**src/rtl/cpu_regs_pkg.sv**
```systemverilog
// Shared CPU register-block definitions: operation codes and register indices
// used by the index register bank and the blocks that will reuse it.
package cpu_regs_pkg;

    typedef enum logic [2:0] {
        NOP  = 3'd0,
        LOAD = 3'd1,
        INC  = 3'd2,
        DEC  = 3'd3,
        XFER = 3'd4
    } reg_op_t;

    localparam int REG_X = 0;
    localparam int REG_Y = 1;

endpackage

```
**src/rtl/index_reg_file_if.sv**
```systemverilog
// System-bus / sequencer side of the index register bank.
// The master is the sequencer and bus mux; the slave is the register file.
interface index_reg_file_if #(
    parameter int WIDTH = 8,
    parameter int SEL_W = 1
);
    logic [WIDTH-1:0] systemBus_IN;
    logic [2:0]       op_IN;
    logic             opValid_EN;
    logic [SEL_W-1:0] dstSel_IN;
    logic [SEL_W-1:0] srcSel_IN;
    logic             systemBusWrite_EN;
    logic [SEL_W-1:0] rdSel_IN;
    logic [WIDTH-1:0] systemBus_OUT;
    logic             systemBusDrive_OUT;
    logic             flagN_OUT;
    logic             flagZ_OUT;
    logic             flagsUpdate_OUT;
    logic             selError_OUT;

    modport master (
        output systemBus_IN, op_IN, opValid_EN, dstSel_IN, srcSel_IN,
               systemBusWrite_EN, rdSel_IN,
        input  systemBus_OUT, systemBusDrive_OUT, flagN_OUT, flagZ_OUT,
               flagsUpdate_OUT, selError_OUT
    );

    modport slave (
        input  systemBus_IN, op_IN, opValid_EN, dstSel_IN, srcSel_IN,
               systemBusWrite_EN, rdSel_IN,
        output systemBus_OUT, systemBusDrive_OUT, flagN_OUT, flagZ_OUT,
               flagsUpdate_OUT, selError_OUT
    );
endinterface

```
**src/rtl/nz_flag_gen.sv**
```systemverilog
// Combinational negative/zero flag generator for a WIDTH-bit result.
module nz_flag_gen #(
    parameter int WIDTH = 8
) (
    input  logic [WIDTH-1:0] value,
    output logic             n,
    output logic             z
);
    assign n = value[WIDTH-1];
    assign z = (value == '0);
endmodule

```
**src/rtl/index_reg_file.sv**
```systemverilog
// Bank of NUM_REGS index registers with load/inc/dec/transfer and N/Z flags.
// One operation per cycle, results and flags registered on the rising edge.
module index_reg_file
    import cpu_regs_pkg::*;
#(
    parameter int WIDTH    = 8,
    parameter int NUM_REGS = 2,
    parameter int SEL_W    = (NUM_REGS > 1) ? $clog2(NUM_REGS) : 1
) (
    input  logic clk,
    input  logic rst,
    index_reg_file_if.slave bus
);
    // Array spans the whole select space so any select indexes it safely;
    // entries at or above NUM_REGS are never written and stay zero.
    localparam int unsigned DEPTH = 2 ** SEL_W;
    localparam logic [WIDTH-1:0] ONE = WIDTH'(1);

    logic [WIDTH-1:0] regs [DEPTH];
    logic [WIDTH-1:0] result;
    logic             do_write;
    logic             sel_err;
    logic             dst_ok;
    logic             src_ok;
    logic             rd_ok;
    logic             res_n;
    logic             res_z;
    logic             flag_n;
    logic             flag_z;
    logic             flags_upd;
    logic             sel_err_q;
    reg_op_t          op;

    assign op     = reg_op_t'(bus.op_IN);
    assign dst_ok = int'(32'(bus.dstSel_IN)) < NUM_REGS;
    assign src_ok = int'(32'(bus.srcSel_IN)) < NUM_REGS;
    assign rd_ok  = int'(32'(bus.rdSel_IN)) < NUM_REGS;

    always_comb begin
        result   = '0;
        do_write = 1'b0;
        sel_err  = 1'b0;
        if (bus.opValid_EN) begin
            case (op)
                NOP: do_write = 1'b0;
                LOAD: begin
                    result   = bus.systemBus_IN;
                    do_write = dst_ok;
                    sel_err  = !dst_ok;
                end
                INC: begin
                    result   = regs[bus.dstSel_IN] + ONE;
                    do_write = dst_ok;
                    sel_err  = !dst_ok;
                end
                DEC: begin
                    result   = regs[bus.dstSel_IN] - ONE;
                    do_write = dst_ok;
                    sel_err  = !dst_ok;
                end
                XFER: begin
                    result   = regs[bus.srcSel_IN];
                    do_write = dst_ok && src_ok;
                    sel_err  = !(dst_ok && src_ok);
                end
                default: sel_err = 1'b1;
            endcase
        end
    end

    nz_flag_gen #(.WIDTH(WIDTH)) u_nz (
        .value (result),
        .n     (res_n),
        .z     (res_z)
    );

    always_ff @(posedge clk or posedge rst) begin
        if (rst) begin
            for (int unsigned i = 0; i < DEPTH; i++) begin
                regs[i] <= '0;
            end
            flag_n    <= 1'b0;
            flag_z    <= 1'b0;
            flags_upd <= 1'b0;
            sel_err_q <= 1'b0;
        end else begin
            flags_upd <= do_write;
            sel_err_q <= sel_err;
            if (do_write) begin
                regs[bus.dstSel_IN] <= result;
                flag_n              <= res_n;
                flag_z              <= res_z;
            end
        end
    end

    assign bus.systemBus_OUT      = (bus.systemBusWrite_EN && rd_ok) ? regs[bus.rdSel_IN] : '0;
    assign bus.systemBusDrive_OUT = bus.systemBusWrite_EN && rd_ok;
    assign bus.flagN_OUT          = flag_n;
    assign bus.flagZ_OUT          = flag_z;
    assign bus.flagsUpdate_OUT    = flags_upd;
    assign bus.selError_OUT       = sel_err_q;

endmodule

```
**src/flat_wrapper.sv**
```systemverilog
// flat-port wrapper written by rule: the top's interface ports become plain ports
module index_reg_file_flat import cpu_regs_pkg::*;
#(
    parameter int WIDTH    = 8,
    parameter int NUM_REGS = 2,
    parameter int SEL_W    = (NUM_REGS > 1) ? $clog2(NUM_REGS) : 1
)
  (clk, rst, bus_systemBus_IN, bus_op_IN, bus_opValid_EN, bus_dstSel_IN, bus_srcSel_IN, bus_systemBusWrite_EN, bus_rdSel_IN, bus_systemBus_OUT, bus_systemBusDrive_OUT, bus_flagN_OUT, bus_flagZ_OUT, bus_flagsUpdate_OUT, bus_selError_OUT);
  index_reg_file_if #(.WIDTH(WIDTH), .SEL_W(SEL_W)) bus_i ();
  input  logic clk;
  input  logic rst;
  input wire logic [$bits(bus_i.systemBus_IN)-1:0] bus_systemBus_IN;
  input wire logic [$bits(bus_i.op_IN)-1:0] bus_op_IN;
  input wire logic [$bits(bus_i.opValid_EN)-1:0] bus_opValid_EN;
  input wire logic [$bits(bus_i.dstSel_IN)-1:0] bus_dstSel_IN;
  input wire logic [$bits(bus_i.srcSel_IN)-1:0] bus_srcSel_IN;
  input wire logic [$bits(bus_i.systemBusWrite_EN)-1:0] bus_systemBusWrite_EN;
  input wire logic [$bits(bus_i.rdSel_IN)-1:0] bus_rdSel_IN;
  output wire logic [$bits(bus_i.systemBus_OUT)-1:0] bus_systemBus_OUT;
  output wire logic [$bits(bus_i.systemBusDrive_OUT)-1:0] bus_systemBusDrive_OUT;
  output wire logic [$bits(bus_i.flagN_OUT)-1:0] bus_flagN_OUT;
  output wire logic [$bits(bus_i.flagZ_OUT)-1:0] bus_flagZ_OUT;
  output wire logic [$bits(bus_i.flagsUpdate_OUT)-1:0] bus_flagsUpdate_OUT;
  output wire logic [$bits(bus_i.selError_OUT)-1:0] bus_selError_OUT;
  assign bus_i.systemBus_IN = bus_systemBus_IN;
  assign bus_i.op_IN = bus_op_IN;
  assign bus_i.opValid_EN = bus_opValid_EN;
  assign bus_i.dstSel_IN = bus_dstSel_IN;
  assign bus_i.srcSel_IN = bus_srcSel_IN;
  assign bus_i.systemBusWrite_EN = bus_systemBusWrite_EN;
  assign bus_i.rdSel_IN = bus_rdSel_IN;
  assign bus_systemBus_OUT = bus_i.systemBus_OUT;
  assign bus_systemBusDrive_OUT = bus_i.systemBusDrive_OUT;
  assign bus_flagN_OUT = bus_i.flagN_OUT;
  assign bus_flagZ_OUT = bus_i.flagZ_OUT;
  assign bus_flagsUpdate_OUT = bus_i.flagsUpdate_OUT;
  assign bus_selError_OUT = bus_i.selError_OUT;
  index_reg_file #(.WIDTH(WIDTH), .NUM_REGS(NUM_REGS), .SEL_W(SEL_W)) u_core (.clk(clk), .rst(rst), .bus(bus_i));
endmodule
```
**config.mk**
```make
export PLATFORM = asap7
export DESIGN_NAME = index_reg_file_flat
export DESIGN_NICKNAME = d
export VERILOG_FILES = /design/src/rtl/cpu_regs_pkg.sv /design/src/rtl/index_reg_file_if.sv /design/src/rtl/nz_flag_gen.sv /design/src/rtl/index_reg_file.sv /design/src/flat_wrapper.sv
export SDC_FILE = /design/constraint.sdc
export NUM_CORES = 1
export LEC_CHECK = 0
export ABC_AREA = 1
export BUFFER_PORTS_ARGS = -buffer_cell BUFx2_ASAP7_75t_R
export CAP_MARGIN = 20
export CORE_ASPECT_RATIO = 1.5
export CORE_MARGIN = 1
export CORE_UTILIZATION = 40
export CORNER = BC
export DETAILED_ROUTE_END_ITERATION = 8
export PLACE_DENSITY = 0.6
export SYNTH_ARGS = -nofsm -noshare
export SYNTH_HDL_FRONTEND = slang
export SYNTH_SLANG_ARGS = --single-unit
```
**constraint.sdc**
```tcl
# times in ps, capacitances in fF
create_clock -name clk -period 310 [get_ports clk]
set_input_delay 46.5 -clock clk [delete_from_list [all_inputs] [get_ports clk]]
set_output_delay 46.5 -clock clk [all_outputs]
set_load 5 [all_outputs]
```
==> Word-level counts from Yosys, hierarchy flattened <==
Cells that the tools add are included.
{ "classes": {"add_sub_neg": 2, "magnitude_cmp": 4, "n_eq_ne": 4, "n_mux": 19, "n_bitwise": 3, "reduce_logical": 5} }
{ "ops": {"columns": ["cell", "count"], "rows": [
  ["8-bit 2-to-1 mux", 12],
  ["8-bit case mux with 4 select lines", 1],
  ["16-bit bitwise mux", 1],
  ["8-bit by 1-bit adder with 8-bit output (second input constant)", 1],
  ["8-bit demux with 1-bit select", 1],
  ["8-bit logical NOT", 1],
  ["8-bit by 1-bit subtractor with 8-bit output (second input constant)", 1],
  ["3-bit by 2-bit == test with 1-bit output (second input constant)", 2],
  ["2-bit greater-or-equal comparator (second input constant)", 3],
  ["1-bit NOT with 2-bit output", 3],
  ["5-bit OR reduction", 1],
  ["1-bit 2-to-1 mux", 4],
  ["4-bit OR reduction", 1],
  ["3-bit by 1-bit == test with 1-bit output (second input constant)", 1],
  ["3-bit == test (second input constant)", 1],
  ["3-bit logical NOT", 1],
  ["2-bit by 1-bit less-than comparator with 1-bit output (second input constant)", 1],
  ["1-bit logical AND", 1]
]} }
{ "totals": {"register_bits": 20, "input_bits": 18, "out_inout_bits": 13, "wordCells": 43} }

==> Logic depth before layout (Yosys ltp) <==
{ "logic_depth": {"word_depth": 8, "depth_mapped": 13, "ltp_nobuf": 12} }

==> By module <==
Synthesis repeated with hierarchy kept, for this count alone.
{ "unflattened": {"cells_unflattened": 230, "hier_area_um2": 28.256} }
{ "by_module_without_submodules": {"columns": ["module", "n_inst", "cells_each", "area_each_um2", "seq_area_each_um2"], "rows": [
  ["index_reg_file", 1, 222, 27.221, 7.582],
  ["nz_flag_gen", 1, 8, 1.035, 0.000]
]} }

==> Worst setup path before layout <==
Ideal clock, no wire load.
{ "synth_timing": {"path_type": "in2reg", "start": "in bus_dstSel_IN", "end": "reg u_core.flag_z (netlist: u_core.bus.flagZ_OUT)", "t_arrival_ps": 224.8, "required_ps": 304.1, "setup_slack_ps": 79.3, "stages": 12, "n_path_buf": 1, "path_cell_list": "BUFx3 > OAI21x1 > INVx1 > FAx1 > OAI22x1 > NOR2x1 > NAND3x1 > NOR2x1 > NAND2x1 > AOI21x1 > NAND3x1 > OAI21x1"} }
{ "synth_via": {"elab_chain_len": 8} }
{ "synth_lines": {"columns": ["item", "line_no", "rtl"], "rows": [
  ["start, declared", "flat_wrapper.sv:15", "input wire logic [$bits(bus_i.dstSel_IN)-1:0] bus_dstSel_IN;"],
  ["1-bit NOT with 2-bit output (not written as such) *", "index_reg_file.sv:52, index_reg_file.sv:57", null],
  ["8-bit 2-to-1 mux (not written as such) * (3 in series)", "index_reg_file.sv:52, index_reg_file.sv:57", null],
  ["8-bit by 1-bit subtractor with 8-bit output or 8-bit by 1-bit adder with 8-bit output (tied branches)", "index_reg_file.sv:57, index_reg_file.sv:52", null],
  ["8-bit case mux with 4 select lines *", "index_reg_file.sv:44", "case (op)"],
  ["8-bit 2-to-1 mux *", "index_reg_file.sv:43", "if (bus.opValid_EN) begin"],
  ["8-bit logical NOT *", "nz_flag_gen.sv:10", "assign z = (value == '0);"],
  ["end signal, assigned", "index_reg_file.sv:92", "flag_z <= res_z;"],
  ["end, declared", "index_reg_file.sv:29", "logic flag_z;"]
]} }
Mark *: on every way between the ends. The rest lies on a longest branch, timed or not. The select of a mux whose other input is x is not followed.
A chain may end at the register's enable or synchronous reset.

==> Worst setup path in the final report <==
{ "layout_timing": {"start": "reg u_core.regs[1] in the netlist's numbering", "end": "reg u_core.flag_z (netlist: u_core.bus.flagZ_OUT)"} }
{ "layout_via": {"elab_chain_len": 7} }
{ "layout_lines": {"columns": ["item", "line_no", "rtl"], "rows": [
  ["start, declared", "index_reg_file.sv:19", "logic [WIDTH-1:0] regs [DEPTH];"],
  ["start signal, assigned by index", "index_reg_file.sv:90", "regs[bus.dstSel_IN] <= result;"],
  ["8-bit 2-to-1 mux (not written as such) (3 in series)", "index_reg_file.sv:52, index_reg_file.sv:57", null],
  ["8-bit by 1-bit subtractor with 8-bit output or 8-bit by 1-bit adder with 8-bit output (tied branches)", "index_reg_file.sv:57, index_reg_file.sv:52", null],
  ["8-bit case mux with 4 select lines *", "index_reg_file.sv:44", null],
  ["8-bit 2-to-1 mux *", "index_reg_file.sv:43", null],
  ["8-bit logical NOT *", "nz_flag_gen.sv:10", null]
]} }
Marked as above.

==> out/results.txt <==
core box area: 74.5 µm²
Post-CTS Resized: 0
Crit Path Class: register to register
Avg Vias per Cell: 5.88
Starting DRT DRC Count: 28
HP Class: input pin to asynchronous set/reset pin
Synth-to-Final Area Change: 15.1%
TritonCTS clock tree: done
Worst-path clk slew: 24 ps
Synth Register Bits: 20
Final Util: 46.9%
vias in the first global route: 2163
FF-to-FF Start: u_core.regs[1]
CP max stage cell: DFFASRHQNx1
Num CTS Buffers: 3
hold_buf cts: 0
peak supply drop: 2470 µV
Starting Density: 40.8%
Worst R2R End: u_core.bus.flagZ_OUT
Setup crit end kind: register
outcome: completed
Clock Skew: 3.30 ps
drt first pass iters: 2
cell breakdown of the critical path: NAND2x1, OAI21x1, INVx1, FAx1, INVx1, OAI21x1, OAI21x1, AND2x2, OAI21x1, AOI21x1, NAND3x1, OAI21x1
Fin Setup TNS: 0 ps
wl on M2: 216 µm
grt ovf: 0
Pins Over Slew Limit: 0
root buffer cell: BUFx2
post-route ant nets: 0
pwr dens: 11500 nW/µm²
Avg Inst Size Synth: 0.120 µm²
arrival time at the worst endpoint: 269 ps
first-pass GRT wire length: 1010 µm
relative slew slack: 61.5%
Synth Flop Type: DFFASRHQNx1
fraction of registers with async set/reset: 100%
Final period util: 79.6%
Leakage: 18.5 nW
r2r setup slk: 63 ps
Die Y: 12.7 µm
cell mode on critical path: OAI21x1
Seq/Total Area, Yosys: 25.0%
top cell type's share of synthesized area: 25.0%
half-perimeter wire length after detailed placement: 531 µm
Distinct cells, synth: 32
CP max stage delay: 57 ps
Ys Warns: 1
clk sinks: 20
main area contributors after synthesis: DFFASRHQNx1 (25%), NAND2x1 (11%), OAI21x1 (9.2%), NOR2x1 (8.4%), AOI21x1 (6.9%)
GRT Util Overall: 7.11%
CP Launch Type: register
Worst-Skew Late Latency: 35 ps
worst r2r path cells: 12
count leader, synth: NAND2x1
share of cells above drive strength 1: 28.0%
die width: 9.11 µm
Req. time, crit path: 333 ps
Tightest Pin Transition: 123 ps
synth cell count leaders: NAND2x1 (37), INVx1 (30), NOR2x1 (29)
Final Non-Filler Cells: 374
Synth area leader: DFFASRHQNx1
IO Port Bufs: 30
die area: 115 µm²
Layout Nets: 316
Final setup violation count: 0
Routed M3 length: 352 µm
# H-tree levels: 1
wirelength, routed: 636 µm
Final Critical Period: 247 ps
f_max: 4050 MHz
Cells after Synth: 252
Netlist Area Pre-Place: 30.4 µm²
post-CTS setup buffer count: 0
routed length on M4: 41 µm
DP Cell Count: 370
I/O Pins: 31
Residual DRC: 0
Diodes inserted: 0
RSZ-0062 raised after global routing: false
Cell Rows: 39
largest net degree at the start of global routing: 21
final hold vios: 0
CP Max Fanout: 4
Max Cap Viol: 0
Final Wtd Congestion: 0.596
Via Count: 2198
wire length per cell: 1.70 µm
CTS max path bufs: 2
worst max-delay path, delay by kind of cell, from the launching register on:
family                   cells  cell delay, ps
flip-flops                   1              57
adder cells (fa/ha/maj)      1              22
buffers and inverters        2              33
AND/OR/NAND/NOR              3              45
AO/OA/AOI/OAI                6              76
through the flow:
| step | hold slack [ps] | power, mW | cell area, µm² | worst slack, ps |
|---|---|---|---|---|
| after floorplan | 48.2 | 0.318 | 31.2 | 79.3 |
| after global placement | 48.3 | 0.348 | 34.6 | 31.8 |
| after detailed placement | 48.2 | 0.348 | 34.6 | 32.4 |
| after CTS | 37.6 | 0.405 | 34.9 | 62.0 |
| after global routing | 38.8 | 0.419 | 34.9 | 51.9 |
| final | 37.6 | 0.403 | 34.9 | 63.3 |
power by group:
group | leakage (nW) | switching [mW] | internal (mW)
Clock | 0.283 | 0.0307 | 0.0276
Sequential | 2.23 | 0.0234 | 0.104
Combinational | 16.0 | 0.133 | 0.0850
Total | 18.5 | 0.187 | 0.216
per-layer routing:
metal | share of wire, % | global-route usage [%] | vias up
M1 | - | - | 879
M2 | 34 | 14.3 | 1181
M3 | 55 | 16.1 | 109
M4 | 6.4 | 1.15 | 29
M5 | 4.1 | 2.65 | 0
M6 | 0 | 0 | 0
M7 | 0 | 0 | -
layout by cell type (no fill, tap or decap):
cell / instances
AND2x2: 7
AND2x4: 2
AND3x1: 2
AO21x1: 20
AO22x1: 1
AO32x1: 2
AOI211x1: 1
AOI21x1: 18
AOI22x1: 3
BUFx2: 33
BUFx3: 2
BUFx8: 1
DFFASRHQNx1: 20
FAx1: 1
INVx1: 30
INVx2: 6
INVx4: 1
NAND2x1: 37
NAND2x2: 8
NAND3x1: 4
NAND3x2: 1
NOR2x1: 29
NOR2x2: 2
OA211x2: 9
OA21x2: 3
OAI21x1: 24
OAI22x1: 1
OR2x2: 2
TIEHIx1: 20
XOR2x2: 6
flip-flops by register name, summed over array words and instances (netlist names):
name / count
u_core.regs: 16
u_core.bus.flagsUpdate_OUT: 1
u_core.bus.flagZ_OUT: 1
u_core.bus.flagN_OUT: 1
u_core.bus.selError_OUT: 1
area by class of cell:
cell class / instances / area, µm²
Clock buffer: 4 / 0.394
Fill cell: 435 / 39.5
Inverter: 37 / 1.75
Multi-Input combinational cell: 183 / 19.7
Sequential cell: 20 / 7.58
Tap cell: 78 / 2.27
Tie cell: 20 / 0.875
Timing Repair Buffer: 32 / 2.36
cells by family after synthesis:
family	share of synthesized area, %
adders and majority gates	0.672
buffers and inverters	9.94
DFF	25.0
other	0.144
and+or+nand+nor	31.0
AOI/OAI and AO/OA	30.1
xor gates and xnor gates	3.17
worst max path at each step:
stage                              start                    to  slack [ps]  cells past startpoint
after floorplan            bus_dstSel_IN  u_core.bus.flagZ_OUT          79                     12
after global placement      bus_op_IN[2]  u_core.bus.flagZ_OUT          32                     13
after detailed placement    bus_op_IN[2]  u_core.bus.flagZ_OUT          32                     13
after CTS                 u_core.regs[1]  u_core.bus.flagZ_OUT          62                     12
after global routing      u_core.regs[0]  u_core.bus.flagZ_OUT          52                     12
final                     u_core.regs[1]  u_core.bus.flagZ_OUT          63                     12
Power figures use the tool's default switching activity.
